[src/rtl/ntt_job_arbiter_if.sv]
// Bundle between NTT client engines, the job arbiter and the shared NTT core.
// The arbiter connects through the slave modport; client/core side through master.
`ifndef DATA_WIDTH
`define DATA_WIDTH 16
`endif

interface ntt_job_arbiter_if #(
    parameter int unsigned REQ_CNT = 2,
    parameter int unsigned DW      = `DATA_WIDTH
);
    localparam int unsigned ID_W = (REQ_CNT > 1) ? $clog2(REQ_CNT) : 1;

    logic [REQ_CNT-1:0]             req;
    logic [REQ_CNT-1:0]             req_valid;
    logic [REQ_CNT-1:0][1:0][DW-1:0] req_data;
    logic [REQ_CNT-1:0]             gnt;
    logic                           core_in_en;
    logic [1:0][DW-1:0]             core_in;
    logic                           core_out_en;
    logic [REQ_CNT-1:0]             rsp_en;
    logic                           busy;
    logic                           done;
    logic [ID_W-1:0]                done_id;
    logic                           err;

    modport master (
        output req, req_valid, req_data, core_out_en,
        input  gnt, core_in_en, core_in, rsp_en, busy, done, done_id, err
    );

    modport slave (
        input  req, req_valid, req_data, core_out_en,
        output gnt, core_in_en, core_in, rsp_en, busy, done, done_id, err
    );
endinterface

[src/rtl/ntt_job_arbiter.sv]
// Round-robin arbiter sharing one NTT core between REQ_CNT engines, one polynomial job at a time.
// Optional drain watchdog enabled by defining NTT_ARB_WDT_EN.
`ifndef DATA_WIDTH
`define DATA_WIDTH 16
`endif

module ntt_job_arbiter #(
    parameter int unsigned REQ_CNT    = 2,
    parameter int unsigned BEATS      = 128,
    parameter int unsigned WDT_CYCLES = 1024
) (
    input  logic                clk,
    input  logic                rst,
    ntt_job_arbiter_if.slave    bus
);
    localparam int unsigned DW    = `DATA_WIDTH;
    localparam int unsigned ID_W  = (REQ_CNT > 1) ? $clog2(REQ_CNT) : 1;
    localparam int unsigned CNT_W = $clog2(BEATS) + 1;

    typedef enum logic [1:0] {IDLE, STREAM, DRAIN} state_t;

    state_t             state_q, state_nxt;
    logic [REQ_CNT-1:0] gnt_q, gnt_nxt;
    logic [ID_W-1:0]    owner_q, owner_nxt;
    logic [ID_W-1:0]    rr_ptr_q, rr_ptr_nxt;
    logic [CNT_W-1:0]   in_cnt_q, in_cnt_nxt;
    logic [CNT_W-1:0]   out_cnt_q, out_cnt_nxt;
    logic               core_in_en_q, core_in_en_nxt;
    logic [1:0][DW-1:0] core_in_q, core_in_nxt;
    logic               done_q, done_nxt;
    logic [ID_W-1:0]    done_id_q, done_id_nxt;

    logic               win_found;
    logic [ID_W-1:0]    win_idx;
    int unsigned        scan_idx;
    logic               beat_acc;
    logic               out_inc;
    logic               wdt_trip;

    // Round-robin search starting at rr_ptr
    always_comb begin
        win_found = 1'b0;
        win_idx   = '0;
        scan_idx  = 0;
        for (int unsigned i = 0; i < REQ_CNT; i++) begin
            scan_idx = 32'(rr_ptr_q) + i;
            if (scan_idx >= REQ_CNT) scan_idx = scan_idx - REQ_CNT;
            if (!win_found && bus.req[ID_W'(scan_idx)]) begin
                win_found = 1'b1;
                win_idx   = ID_W'(scan_idx);
            end
        end
    end

    assign beat_acc = (state_q == STREAM) && bus.req_valid[owner_q];
    assign out_inc  = (state_q != IDLE) && bus.core_out_en && (out_cnt_q != CNT_W'(BEATS));

    // State register
    always_ff @(posedge clk or posedge rst) begin
        if (rst) state_q <= IDLE;
        else     state_q <= state_nxt;
    end

    // Next-state logic
    always_comb begin
        state_nxt = state_q;
        case (state_q)
            IDLE:    if (win_found) state_nxt = STREAM;
            STREAM:  if (beat_acc && (in_cnt_q == CNT_W'(BEATS - 1))) state_nxt = DRAIN;
            DRAIN:   if (out_cnt_q == CNT_W'(BEATS)) state_nxt = IDLE;
            default: state_nxt = IDLE;
        endcase
        if (wdt_trip) state_nxt = IDLE;
    end

    // Next values of the registered outputs and counters
    always_comb begin
        gnt_nxt        = gnt_q;
        owner_nxt      = owner_q;
        rr_ptr_nxt     = rr_ptr_q;
        in_cnt_nxt     = in_cnt_q;
        out_cnt_nxt    = out_cnt_q;
        core_in_en_nxt = 1'b0;
        core_in_nxt    = '0;
        done_nxt       = 1'b0;
        done_id_nxt    = done_id_q;
        case (state_q)
            IDLE: begin
                if (win_found) begin
                    gnt_nxt     = REQ_CNT'(1) << win_idx;
                    owner_nxt   = win_idx;
                    rr_ptr_nxt  = (32'(win_idx) == REQ_CNT - 1) ? '0 : win_idx + 1'b1;
                    in_cnt_nxt  = '0;
                    out_cnt_nxt = '0;
                end
            end
            STREAM: begin
                core_in_en_nxt = bus.req_valid[owner_q];
                core_in_nxt    = bus.req_data[owner_q];
                if (beat_acc) in_cnt_nxt = in_cnt_q + 1'b1;
            end
            DRAIN: begin
                if (out_cnt_q == CNT_W'(BEATS)) gnt_nxt = '0;
            end
            default: gnt_nxt = '0;
        endcase
        // Done fires on the out beat that completes the job; the following cycle drops gnt
        if (out_inc) begin
            out_cnt_nxt = out_cnt_q + 1'b1;
            if (out_cnt_q == CNT_W'(BEATS - 1)) begin
                done_nxt    = 1'b1;
                done_id_nxt = owner_q;
            end
        end
        if (wdt_trip) gnt_nxt = '0;
    end

    // Datapath registers
    always_ff @(posedge clk or posedge rst) begin
        if (rst) begin
            gnt_q        <= '0;
            owner_q      <= '0;
            rr_ptr_q     <= '0;
            in_cnt_q     <= '0;
            out_cnt_q    <= '0;
            core_in_en_q <= 1'b0;
            core_in_q    <= '0;
            done_q       <= 1'b0;
            done_id_q    <= '0;
        end else begin
            gnt_q        <= gnt_nxt;
            owner_q      <= owner_nxt;
            rr_ptr_q     <= rr_ptr_nxt;
            in_cnt_q     <= in_cnt_nxt;
            out_cnt_q    <= out_cnt_nxt;
            core_in_en_q <= core_in_en_nxt;
            core_in_q    <= core_in_nxt;
            done_q       <= done_nxt;
            done_id_q    <= done_id_nxt;
        end
    end

`ifdef NTT_ARB_WDT_EN
    localparam int unsigned WDT_W = $clog2(WDT_CYCLES + 1);

    logic [WDT_W-1:0] wdt_cnt_q;
    logic             err_q;

    // Counts DRAIN cycles since the last core output beat
    assign wdt_trip = (state_q == DRAIN) && !bus.core_out_en &&
                      (out_cnt_q != CNT_W'(BEATS)) &&
                      (wdt_cnt_q == WDT_W'(WDT_CYCLES - 1));

    always_ff @(posedge clk or posedge rst) begin
        if (rst) begin
            wdt_cnt_q <= '0;
            err_q     <= 1'b0;
        end else begin
            if ((state_q == DRAIN) && !bus.core_out_en) wdt_cnt_q <= wdt_cnt_q + 1'b1;
            else                                        wdt_cnt_q <= '0;
            if (wdt_trip) err_q <= 1'b1;
        end
    end

    assign bus.err = err_q;
`else
    logic unused_wdt;
    assign unused_wdt = |32'(WDT_CYCLES);
    assign wdt_trip   = 1'b0;
    assign bus.err    = 1'b0;
`endif

    assign bus.gnt        = gnt_q;
    assign bus.core_in_en = core_in_en_q;
    assign bus.core_in    = core_in_q;
    assign bus.done       = done_q;
    assign bus.done_id    = done_id_q;
    assign bus.busy       = (state_q != IDLE);
    // Core output beats go straight back to the owner; gnt is zero in IDLE
    assign bus.rsp_en     = gnt_q & {REQ_CNT{bus.core_out_en}};

endmodule
[src/flat_wrapper.sv]
// flat-port wrapper written by rule: the top's interface ports become plain ports
module ntt_job_arbiter_flat 
#(
    parameter int unsigned REQ_CNT    = 2,
    parameter int unsigned BEATS      = 128,
    parameter int unsigned WDT_CYCLES = 1024
)
  (clk, rst, bus_req, bus_req_valid, bus_req_data, bus_core_out_en, bus_gnt, bus_core_in_en, bus_core_in, bus_rsp_en, bus_busy, bus_done, bus_done_id, bus_err);
  ntt_job_arbiter_if #(.REQ_CNT(REQ_CNT)) bus_i ();
  input  logic clk;
  input  logic rst;
  input wire logic [$bits(bus_i.req)-1:0] bus_req;
  input wire logic [$bits(bus_i.req_valid)-1:0] bus_req_valid;
  input wire logic [$bits(bus_i.req_data)-1:0] bus_req_data;
  input wire logic [$bits(bus_i.core_out_en)-1:0] bus_core_out_en;
  output wire logic [$bits(bus_i.gnt)-1:0] bus_gnt;
  output wire logic [$bits(bus_i.core_in_en)-1:0] bus_core_in_en;
  output wire logic [$bits(bus_i.core_in)-1:0] bus_core_in;
  output wire logic [$bits(bus_i.rsp_en)-1:0] bus_rsp_en;
  output wire logic [$bits(bus_i.busy)-1:0] bus_busy;
  output wire logic [$bits(bus_i.done)-1:0] bus_done;
  output wire logic [$bits(bus_i.done_id)-1:0] bus_done_id;
  output wire logic [$bits(bus_i.err)-1:0] bus_err;
  assign bus_i.req = bus_req;
  assign bus_i.req_valid = bus_req_valid;
  assign bus_i.req_data = bus_req_data;
  assign bus_i.core_out_en = bus_core_out_en;
  assign bus_gnt = bus_i.gnt;
  assign bus_core_in_en = bus_i.core_in_en;
  assign bus_core_in = bus_i.core_in;
  assign bus_rsp_en = bus_i.rsp_en;
  assign bus_busy = bus_i.busy;
  assign bus_done = bus_i.done;
  assign bus_done_id = bus_i.done_id;
  assign bus_err = bus_i.err;
  ntt_job_arbiter #(.REQ_CNT(REQ_CNT), .BEATS(BEATS), .WDT_CYCLES(WDT_CYCLES)) u_core (.clk(clk), .rst(rst), .bus(bus_i));
endmodule
[config.mk]
export PLATFORM = ihp-sg13g2
export DESIGN_NAME = ntt_job_arbiter_flat
export DESIGN_NICKNAME = d
export VERILOG_FILES = /design/src/rtl/ntt_job_arbiter_if.sv /design/src/rtl/ntt_job_arbiter.sv /design/src/flat_wrapper.sv
export SDC_FILE = /design/constraint.sdc
export NUM_CORES = 1
export LEC_CHECK = 0
export ABC_AREA = 1
export BUFFER_PORTS_ARGS = -buffer_cell sg13g2_buf_4
export CORE_MARGIN = 24
export CORE_UTILIZATION = 45
export DETAILED_ROUTE_END_ITERATION = 16
export GPL_TIMING_DRIVEN = 0
export MAX_ROUTING_LAYER = Metal4
export PLACE_DENSITY = 0.78
export SLEW_MARGIN = 20
export SYNTH_ARGS = -nofsm -noshare
export SYNTH_HDL_FRONTEND = slang
export SYNTH_SLANG_ARGS = --single-unit
[constraint.sdc]
create_clock -name clk -period 1.3 [get_ports clk]
set_input_delay 0.195 -clock clk [delete_from_list [all_inputs] [get_ports clk]]
set_output_delay 0.195 -clock clk [all_outputs]
set_load 0.02 [all_outputs]
== Word level (Yosys, flattened, before mapping) ==
Cells that the tools add are included.
Word-level totals
  bits in registers: 57
  bits in latches: 0
  RAM bits: 0
  ROM bits: 0
  bits of input ports: 71
  output and inout port bits: 41
  word-level logic and storage cells: 82
  memories: 0
Cells by class
  add/subtract/negate cells: 6
  multipliers: 0
  divide/modulo/power cells: 0
  $lt $le $gt $ge: 5
  eq/ne operators: 10
  shift operators: 1
  multiplexer cells: 30
  bitwise gates (word level): 2
  reduce and logical (&&, ||, !) cells: 17
Operator list (number)
  $mux 32: 3
  $mux 8: 4
  $add 8x1->8 const B: 2
  $eq 8x7->1 const B: 2
  $mux 1: 16
  $pmux 8 s2: 1
  $pmux 2 s3: 2
  $reduce_and 3->1: 3
  $eq 8x8->1 const B: 1
  $mux 2: 4
  $ne 8x8->1 const B: 1
  $reduce_bool 2->1: 4
  $lt 1x2->1 const B: 3
  $ne 2x1->1 const B: 3
  $reduce_and 2->1: 3
  $logic_and 1x1->1: 5
  $add 1x1->2 const B: 1
  $and 2x2->2: 1
  $eq 2x1->1 const B: 1
  $eq 2x2->1 const B: 1
  $ge 1x2->1 const B: 1
  $ge 2x2->1 const B: 1
  $logic_not 2->1: 1
  $ne 2x2->1 const B: 1
  5 further kinds: 6

== Depth between registers and ports, before layout ==
Gate-level depths: netlist of run 1.
  word-level depth: 11
  depth in mapped cells: 9
  gate-level depth less buffers: 9

== Least setup slack after synthesis of run 1 ==
OpenSTA, ideal clock, no wires.
  kind: reg2reg
  start point: reg u_core.state_q[0]
  end point: reg u_core.in_cnt_q[2]
  library setup time: 121 ps
  arrival time: 749 ps
  data required time: 1179 ps
  slack: 431 ps
  cell stages (with the launch flop): 9
  buffers on the path: 1
  clock period less this slack: 869 ps
  cells stage by stage: dfrbpq_1 -> nor2b_2 -> buf_8 -> nand2_2 -> nand2_2 -> nand2_2 -> nor2b_2 -> nor2_1 -> nor2_1
Between the ends
  longest elaborated chain between the ends: 4
  elaborated cells on any way between the ends: 8
  those cells by class: eq/ne: 3; mux: 1; reduce/logical: 4
RTL lines
  start, declared: RTL line ntt_job_arbiter.sv:22  | state_t state_q, state_nxt;
  start signal, assigned: RTL line ntt_job_arbiter.sv:61  | else state_q <= state_nxt;
  $eq 2x1->1: RTL line ntt_job_arbiter.sv:55, ntt_job_arbiter.sv:87
  $logic_and 1x1->1: RTL line ntt_job_arbiter.sv:55  | assign beat_acc = (state_q == STREAM) && bus.req_valid[owner_q];
  $ne 2x1->1 (no source line)
  $reduce_and 3->1 (no source line)
  end signal, assigned: RTL line ntt_job_arbiter.sv:134  | in_cnt_q <= in_cnt_nxt;
  end, declared: RTL line ntt_job_arbiter.sv:26  | logic [CNT_W-1:0] in_cnt_q, in_cnt_nxt;
Several ways; a longest one is shown, not always the timed one.
A chain may end at the register's enable or synchronous reset.

==> flow_metrics.py, run 1 <==
metrics = {
    "critical_path": {
        "end_kind": "flop",
        "r2r_setup_slack_ns": 0.14,
        "cp-endpoint": "u_core.bus.core_in[25]",
        "critPathMaxStageDelay_ns": 0.18,
        "path_depth": 7,
        "r2r-end": "u_core.bus.core_in[25]",
        "r2r-start": "u_core.owner_q",
        "path_class": "flop to flop",
        "crit_path_cell_trace": "buf_4 -> buf_2 -> buf_1 -> buf_2 -> buf_1 -> o21ai_1 -> a21oi_1",
        "reg2reg_depth": 7,
        "worst_path_dominant_cell_family": "buffers and inverters",
        "cp_max_fo": 8,
        "cp-startpoint": "u_core.owner_q",
        "crit_buf_inv": 5,
        "cp_data_required_time_ns": 1.50,
        "slowest_stage": "buf_1",
        "start_kind": "flop",
        "cp.arrival_ns": 1.36,
    },
    "synth": {
        "syn_area_sq_mm": 0.00476,
        "synth.yosys.seq_area_share_pct": 58.7,
        "postSynthNetCount": 374,
        "ys_types": 23,
        "synth_cells": 303,
        "yosys_register_bits": 57,
        "yosysWarnings": 1,
        "syn_area_per_cell_sq_um": 15.7,
    },
    "route": {
        "drt_iter0_drc": 233,
        "drc_errors": 0,
        "viasPerCell": 5.50,
        "first_pass_iters": 4,
        "vias": 2520,
        "wl_microns": 12200,
        "ant_nets": 0,
        "wl_per_cell_microns": 26.7,
    },
    "power_and_ir_drop": {
        "fin_total_pwr_uw": 4220,
        "p_leak_uw": 0.254,
        "power.density_mw_per_mm2": 608,
        "intPower_uw": 3520,
        "vdd_drop_max_v": 0.00669,
        "p_sw_uw": 696,
        "p_clk_share_pct": 34.6,
        "switching_share_pct": 16.5,
        "p_comb_share_pct": 7.3,
        "seqPwrFrac_pct": 58.1,
    },
    "clock_tree": {
        "cts.sinks": 57,
        "cts_tree": "built",
        "htreeDepth": 4,
        "clk_pin_slew_ns": 0.03,
        "clock_path_buffers": 2,
        "cts_buffers": 17,
        "clk_latency_ns": 0.33,
        "cts_setup_buffers": 0,
        "cts_root_buf": "buf_4",
        "cts_resized": 0,
    },
    "die": {
        "die-area_sq_mm": 0.0227,
        "core_region_area_sq_mm": 0.0101,
        "chipHeight_microns": 151,
        "num_io_pins": 112,
        "num_rows": 26,
        "start_util_pct": 47.1,
        "nWellTaps": 0,
        "die_w_microns": 151,
    },
    "cells_and_area": {
        "diodes": 0,
        "syn_to_final_growth_pct": 46.1,
        "layout-drive-gt1-share_pct": 32.3,
        "num-nets-final": 524,
        "multi_input_area_sq_mm": 0.00148,
        "fillers": 492,
        "seqCellArea_sq_mm": 0.00279,
    },
    "timing": {
        "fin_crit_sh_pct": 89.0,
        "setup_violations": 0,
        "max_freq_ghz": 0.865,
        "final.setup_skew_ns": 0.00329,
        "relSlewSlack_pct": 90.4,
        "post-route-min-period_ns": 1.16,
        "fanout_violations": 1,
        "rsz0062_at_grt": "no",
        "maxSlewViolCount": 0,
        "tightest_slew_ns": 0.241,
        "tns_ns": 0,
        "hold_viol": 0,
    },
    "run_status": {
        "status": "finished with violations",
        "violations": "max-fanout violations",
    },
    "placement": {
        "io_buffers": 110,
        "dp_hpwl_microns": 10100,
        "place.gp.congestion": 0.705,
    },
    "grt": {
        "grt_pass1_vias": 2532,
        "antenna_found_initial": 0,
        "grt_pass1_wl_microns": 18100,
        "grt.total_usage_pct": 10.5,
        "grt_max_degree": 17,
        "grt.overflow.total": 0,
    },
    "min_path": {
        "hold_path.class": "input port to flop",
    },
    "flow_run": {
        "maxCapViolations": 0,
    },
}
[cell families after synthesis]
logic type	share of synthesized area [%]
simple gates	15.7
other cells	0.153
buf+inv	9.92
compound gates	15.5
flops	58.7
[layout make-up]
cell class / instances / area share (%)
multi-input combinational: 170 / 21.4
inverter: 61 / 4.94
clock inverter: 7 / 0.549
buffer: 14 / 1.88
tie: 1 / 0.104
timing repair buffer: 131 / 25.3
sequential: 57 / 40.2
clock buffer: 17 / 5.64
[power by group through the flow]
stage,logic [uW],registers [uW],clock network (uW)
6_report,306,2450,1460
5_1_grt,340,2460,1570
4_1_cts,305,2450,1480
3_5_place_dp,302,2480,0
3_3_place_gp,277,2470,0
2_1_floorplan,138,2470,0
[placed cells by master, fill, tap and decap left out, types with 3 or more instances in the layout]
cell / Yosys / final
a21oi_1: 40 / 40
buf_1: 9 / 29
buf_2: 3 / 3
buf_4: 1 / 112
buf_8: 1 / 17
dfrbpq_1: 57 / 57
inv_1: 58 / 64
inv_2: 2 / 3
nand2_1: 42 / 42
nand2_2: 6 / 6
nand3_1: 15 / 15
nor2_1: 11 / 11
nor2_2: 4 / 4
nor2b_1: 3 / 3
o21ai_1: 40 / 40
[layer usage]
| layer | track usage, % | share of wire [%] | wire, microns | vias to the layer above |
|---|---|---|---|---|
| Metal1 | - | - | - | 1303 |
| Metal2 | 21.1 | 57 | 7020 | 1156 |
| Metal3 | 10.5 | 40 | 4830 | 61 |
| Metal4 | 0.0412 | 3.0 | 363 | 0 |
| Metal5 | - | 0 | 0 | - |
[through the flow]
stage,setup WS [ns],cells,hold WS [ns],util (%),instance area (sq um)
finish,0.144,458,0.0260,68.8,6950
global route,0.0613,458,0.00250,68.8,6950
CTS,0.130,457,0.0158,68.6,6930
detailed placement,0.160,433,0.286,64.4,6500
global placement,0.157,413,0.275,62.9,6350
floorplan,0.406,303,0.264,-,4760
[state kept, by name, indices dropped and copies added (netlist names)]
name / flops
u_core.out_cnt_q: 8
u_core.bus.core_in: 32
u_core.state_q: 2
u_core.in_cnt_q: 8
u_core.bus.done: 1
u_core.owner_q: 1
u_core.bus.core_in_en: 1
u_core.bus.gnt: 2
u_core.bus.done_id: 1
u_core.rr_ptr_q: 1
[synthesized netlist by cell type, drive strengths merged]
master,instances,area (sq um)
o21ai,40,363
nand2,48,370
nor2,15,123
dfrbpq,57,2790
nor3,2,18.1
nor2b,5,52.6
a21o,1,12.7
and2,1,9.07
a21oi,40,363
nand3b,2,25.4
buf,14,131
inv,61,341
nand3,15,136
nand4,1,10.9
tielo,1,7.26
[tightest hold or removal path: stages]
cell	delay, ns
buf_4	0.06
inv_1	0.03
a21oi_1	0.05
[how the worst min path moves through the flow]
stage,from,end,cells after the start
2_1_floorplan,u_core.in_cnt_q[7],u_core.in_cnt_q[7],2
3_3_place_gp,u_core.in_cnt_q[7],u_core.in_cnt_q[7],2
3_5_place_dp,u_core.out_cnt_q[2],u_core.out_cnt_q[2],2
4_1_cts,bus_req_data[44],u_core.bus.core_in[12],3
5_1_grt,bus_req_data[62],u_core.bus.core_in[30],3
6_report,bus_req_data[62],u_core.bus.core_in[30],3
[repair_timing]
action / 4_1_cts / 5_1_grt
endpoints found under the setup margin: 0 / 0
endpoints found under the hold margin: 0 / 1
hold buffers: 0 / 1
Note: power is estimated with default switching activity, not from simulation.
==> run 2, diff against run 1 <==
--- a/config.mk
+++ b/config.mk
@@ -6,6 +6,7 @@
 export NUM_CORES = 1
 export LEC_CHECK = 0
 export ABC_AREA = 1
+export ABC_CLOCK_PERIOD_IN_PS = 1300
 export BUFFER_PORTS_ARGS = -buffer_cell sg13g2_buf_4
 export CORE_MARGIN = 24
 export CORE_UTILIZATION = 45
@@ -13,6 +14,7 @@
 export GPL_TIMING_DRIVEN = 0
 export MAX_ROUTING_LAYER = Metal4
 export PLACE_DENSITY = 0.78
+export REMOVE_ABC_BUFFERS = 1
 export SLEW_MARGIN = 20
 export SYNTH_ARGS = -nofsm -noshare
 export SYNTH_HDL_FRONTEND = slang
==> run 2 against run 1 <==
  * The flow still finishes with violations (max-fanout violations)
  * Cell count down 1.3%
  * Hold slack better by 0.0063 ns
  * Critical endpoint is now u_core.in_cnt_q[1]
  * Via count down 7.5%
==> flow_metrics.py, run 2 (same netlist as run 1, synthesis figures left out) <==
metrics = {
    "clock_tree": {
        "clk_pin_slew_ns": 0.03,
        "cts_buffers": 17,
        "htreeDepth": 4,
        "cts_root_buf": "buf_4",
        "clock_path_buffers": 2,
        "clk_latency_ns": 0.33,
        "cts.sinks": 57,
        "hold_buffers": 0,
        "cts_tree": "built",
    },
    "timing": {
        "tightest_slew_ns": 0.436,
        "maxSlewViolCount": 0,
        "post-route-min-period_ns": 1.21,
        "setup_violations": 0,
        "final.setup_skew_ns": 0.00221,
        "rsz0062_at_grt": "no",
        "max_freq_ghz": 0.827,
        "relSlewSlack_pct": 82.6,
        "fanout_violations": 1,
        "hold_slack_ns": 0.0323,
        "hold_viol": 0,
        "fin_crit_sh_pct": 93.0,
    },
    "die": {
        "chipHeight_microns": 151,
        "die_w_microns": 151,
        "core_region_area_sq_mm": 0.0101,
        "start_util_pct": 47.1,
        "num_rows": 26,
        "num_io_pins": 112,
        "nWellTaps": 0,
        "die-area_sq_mm": 0.0227,
    },
    "cells_and_area": {
        "final_cell_mix": "buf_4 (112), inv_1 (65), dfrbpq_1 (57), nand2_1 (42)",
        "fillers": 479,
        "layout_commonest_cell": "buf_4",
        "diodes": 0,
        "layout-drive-gt1-share_pct": 31.9,
        "seqCellArea_sq_mm": 0.00279,
        "largest_register_ffs": 32,
        "syn_to_final_growth_pct": 44.5,
        "multi_input_area_sq_mm": 0.00148,
        "num-nets-final": 518,
        "design_area_sq_mm": 0.00687,
    },
    "route": {
        "drt_iter0_drc": 154,
        "wl_per_cell_microns": 25.7,
        "vias": 2332,
        "first_pass_iters": 4,
        "drc_errors": 0,
        "viasPerCell": 5.16,
        "wl_microns": 11600,
        "ant_nets": 0,
    },
    "critical_path": {
        "end_kind": "flop",
        "crit_top_cell": "nand2_2",
        "critPathMaxStageDelay_ns": 0.20,
        "slowest_stage": "dfrbpq_1",
        "path_class": "flop to flop",
        "cp_data_required_time_ns": 1.49,
        "crit_buf_inv": 3,
        "cp.arrival_ns": 1.40,
        "worst_path_dominant_cell_family": "simple AND/OR/NAND/NOR gates",
        "start_kind": "flop",
        "crit_path_cell_trace": "buf_1 -> buf_2 -> nand2_1 -> o21ai_1 -> nand2_2 -> nand2_2 -> nand2_2 -> inv_2 -> nor2_1 -> nor3_1",
        "cp_max_fo": 8,
    },
    "grt": {
        "grt.total_usage_pct": 10.4,
        "grt_pass1_wl_microns": 17700,
        "antenna_found_initial": 0,
        "grt.overflow.total": 0,
        "grt_max_degree": 17,
        "grt_pass1_vias": 2522,
    },
    "power_and_ir_drop": {
        "power.density_mw_per_mm2": 610,
        "p_leak_uw": 0.259,
        "seqPwrFrac_pct": 58.6,
        "p_clk_share_pct": 34.4,
        "p_sw_uw": 672,
        "p_comb_share_pct": 7.0,
        "vdd_drop_max_v": 0.0115,
        "switching_share_pct": 16.0,
        "intPower_uw": 3520,
    },
    "placement": {
        "place.gp.congestion": 0.769,
        "dpl-instance-area_sq_mm": 0.00642,
        "io_buffers": 110,
        "dp_hpwl_microns": 9620,
    },
    "run_status": {
        "status": "finished with violations",
        "violations": "max-fanout violations",
    },
    "flow_run": {
        "maxCapViolations": 0,
    },
    "min_path": {
        "hold_path.class": "input port to flop",
    },
}
==> run 2: cell count changes in the layout (fill, tap and decap cells not counted), sizes merged <==
cell / before / now
dlygate4sd3: 1 / 0
buf: 161 / 156
==> run 2: worst reg2reg max path, stage by stage, from the launching register on <==
cell	delay [ns]
dfrbpq_1	0.20
buf_1	0.14
buf_2	0.15
nand2_1	0.07
o21ai_1	0.06
nand2_2	0.09
nand2_2	0.09
nand2_2	0.10
inv_2	0.04
nor2_1	0.04
nor3_1	0.08
==> run 2: worst paths after layout <==
kind,startpoint,to,slack [ns],depth (start not counted)
max,u_core.owner_q,u_core.in_cnt_q[1],0.09,10
min,bus_req_data[45],u_core.bus.core_in[13],0.03,3
max reg2reg,u_core.owner_q,u_core.in_cnt_q[1],0.09,10
min reg2reg,u_core.out_cnt_q[2],u_core.out_cnt_q[2],0.29,2
max in group asynchronous,rst,u_core.bus.core_in[3],0.55,5
min in group asynchronous,rst,u_core.bus.core_in[23],0.35,4
==> run 2: power groups by stage <==
stage	combinational, uW	sequential (uW)	clock (uW)
5_1_grt	326	2460	1550
3_5_place_dp	292	2480	0
3_3_place_gp	252	2500	0
2_1_floorplan	119	2480	0
4_1_cts	295	2460	1460
6_report	295	2450	1440
==> run 2: per-layer routing <==
layer | global-route usage, % | vias to the layer above | wire length [microns]
Metal1 | - | 1293 | -
Metal2 | 17.2 | 1015 | 5780
Metal3 | 13.0 | 24 | 5760
Metal4 | 0 | 0 | 91
Metal5 | - | - | 0
==> run 2: timing repair <==
item / CTS / global route
setup buffers: 0 / 2
gates cloned: 0 / 0
resized for setup: 2 / 1
pin swaps: 0 / 0
endpoints found under the setup margin: 4 / 4
==> run 2: area by class of cell <==
type / count / area share, %
clock buffers: 17 / 5.70
clock inverters: 7 / 0.555
inverters: 61 / 4.96
multi-input cells: 170 / 21.6
flip-flops and latches: 57 / 40.6
tie cells: 1 / 0.106
repair buffers: 139 / 26.4
==> run 2: per-stage QoR <==
stage | setup slack, ns | setup TNS [ns] | util (%) | std cells | total power [uW]
after floorplan | -0.212 | -7.38 | - | 289 | 2600
after global placement | -0.563 | -38.47 | 61.6 | 399 | 2750
after detailed placement | -0.0449 | -0.0736 | 63.6 | 427 | 2770
after CTS | 0.0149 | 0 | 68.0 | 451 | 4210
after global routing | 0.00277 | 0 | 68.1 | 452 | 4340
final | 0.0912 | 0 | 68.1 | 452 | 4190
==> run 3, diff against run 2 <==
==> constraint.sdc (replaced) <==
create_clock -name clk -period 1.3 [get_ports clk]
set_input_delay 0.13 -clock clk [delete_from_list [all_inputs] [get_ports clk]]
set_output_delay 0.13 -clock clk [all_outputs]
set_load 0.02 [all_outputs]
==> run 3 against run 2 <==
  * The flow still finishes with violations (max-fanout violations)
  * Sequential power barely moved
  * Non-clock buffer count rose by 61
  * Combinational power rose by 46%
  * Critical path type unchanged
  * Largest power group unchanged
==> flow_metrics.py, run 3 (same netlist as run 1, synthesis figures left out) <==
metrics = {
    "placement": {
        "dpl-instance-area_sq_mm": 0.00642,
        "dp_hpwl_microns": 9620,
        "place_ws_ns": -0.0449,
        "io_buffers": 110,
        "place.gp.congestion": 0.769,
    },
    "critical_path": {
        "crit_buf_inv": 4,
        "cp_max_fo": 8,
        "worst_path_dominant_cell_family": "buffers and inverters",
        "start_kind": "flop",
        "path_class": "flop to flop",
        "end_kind": "flop",
        "slowest_stage": "dfrbpq_1",
        "cp_data_required_time_ns": 1.51,
        "crit_path_cell_trace": "buf_4 -> buf_4 -> nand2_1 -> o21ai_1 -> nand2_2 -> inv_1 -> nand3b_1 -> buf_1 -> nand2_1",
        "cp.arrival_ns": 1.43,
        "critPathMaxStageDelay_ns": 0.22,
    },
    "run_status": {
        "status": "finished with violations",
        "violations": "max-fanout violations",
    },
    "power_and_ir_drop": {
        "p_leak_uw": 0.237,
        "vdd_drop_max_v": 0.00515,
        "fin_total_pwr_uw": 4400,
        "power.density_mw_per_mm2": 560,
    },
    "grt": {
        "grt_max_degree": 17,
        "antenna_found_initial": 0,
        "grt_pass1_wl_microns": 24400,
        "grt.total_usage_pct": 14.3,
        "grt_pass1_vias": 3158,
        "grt.overflow.total": 0,
    },
    "die": {
        "die_w_microns": 151,
        "nWellTaps": 0,
        "core_region_area_sq_mm": 0.0101,
        "num_rows": 26,
        "chipHeight_microns": 151,
        "start_util_pct": 47.1,
        "die-area_sq_mm": 0.0227,
        "num_io_pins": 112,
    },
    "clock_tree": {
        "clk_latency_ns": 0.34,
        "cts_buffers": 17,
        "cts_tree": "built",
        "clk_pin_slew_ns": 0.03,
        "htreeDepth": 4,
        "cts_root_buf": "buf_4",
        "clock_path_buffers": 2,
        "cts.sinks": 57,
    },
    "timing": {
        "layout_setup_ws_ns": 0.0785,
        "tightest_slew_ns": 0.470,
        "maxSlewViolCount": 0,
        "max_freq_ghz": 0.819,
        "fanout_violations": 1,
        "hold_slack_ns": 0.0274,
        "hold_viol": 0,
        "relSlewSlack_pct": 81.3,
        "final.setup_skew_ns": 0.0120,
        "fin_crit_sh_pct": 94.0,
        "setup_violations": 0,
        "post-route-min-period_ns": 1.22,
    },
    "cells_and_area": {
        "utilization_pct": 77.7,
        "layout-drive-gt1-share_pct": 28.3,
        "num-nets-final": 579,
        "syn_to_final_growth_pct": 64.9,
        "layout_commonest_cell": "buf_4",
        "largest_register_ffs": 32,
        "design_area_sq_mm": 0.00784,
        "final_cell_mix": "buf_4 (114), inv_1 (65), dlygate4sd3_1 (57), dfrbpq_1 (57), nand2_1 (42)",
        "diodes": 0,
    },
    "min_path": {
        "hold_path.class": "input port to flop",
    },
    "flow_run": {
        "maxCapViolations": 0,
    },
    "route": {
        "ant_nets": 0,
        "wl_per_cell_microns": 33.5,
        "wl_microns": 17200,
        "drt_iter0_drc": 332,
        "first_pass_iters": 4,
        "vias": 3069,
        "drc_errors": 0,
        "viasPerCell": 5.98,
    },
}
## run 3: worst paths after layout
kind / start / endpoint / slack, ns / cells after the start
max: u_core.owner_q / u_core.in_cnt_q[7] / 0.08 / 9
min: bus_req_data[19] / u_core.bus.core_in[19] / 0.03 / 3
max reg2reg: u_core.owner_q / u_core.in_cnt_q[7] / 0.08 / 9
min reg2reg: u_core.out_cnt_q[2] / u_core.out_cnt_q[2] / 0.29 / 2
max in group asynchronous: rst / u_core.bus.core_in[11] / 0.52 / 5
min in group asynchronous: rst / u_core.bus.core_in[23] / 0.31 / 4
## run 3: final cells by class
cell class                      instances  area, sq um
Timing Repair Buffer                  200         2790
Fill cell                             341         2250
Clock inverter                          7         38.1
Multi-Input combinational cell        170         1480
Tie cell                                1         7.26
Inverter                               61          341
Sequential cell                        57         2790
Clock buffer                           17          392
## run 3: through the flow
| stage | TNS [ns] | std cells |
|---|---|---|
| after CTS | 0 | 507 |
| after floorplan | -3.68 | 289 |
| after detailed placement | -0.0736 | 427 |
| final | 0 | 513 |
| after global routing | -0.0320 | 513 |
| after global placement | -34.76 | 399 |
## run 3: worst min-delay path, cell delays in order
cell and delay (ns):
buf_4 0.06, o21ai_1 0.09, a21oi_1 0.05
## run 3: repair_timing
| action | CTS | global route |
|---|---|---|
| setup buffers | 0 | 6 |
| hold endpoints to repair | 32 | 1 |
| hold buffers | 56 | 1 |
| endpoints found under the setup margin | 4 | 19 |
| resized for setup | 2 | 4 |
| cloned | 0 | 0 |
| pin swaps | 0 | 0 |
## run 3: where the power goes
group	total, uW	internal, uW	switching, uW
logic	431	246	185
clock network	1510	942	568
registers	2450	2420	33.9
total	4400	3610	787
## run 3: layer usage
metal	track usage, %	vias up	routed length, microns
Metal5	-	-	0
Metal4	0.515	0	1030
Metal3	16.1	173	7720
Metal1	-	1418	-
Metal2	25.8	1478	8450
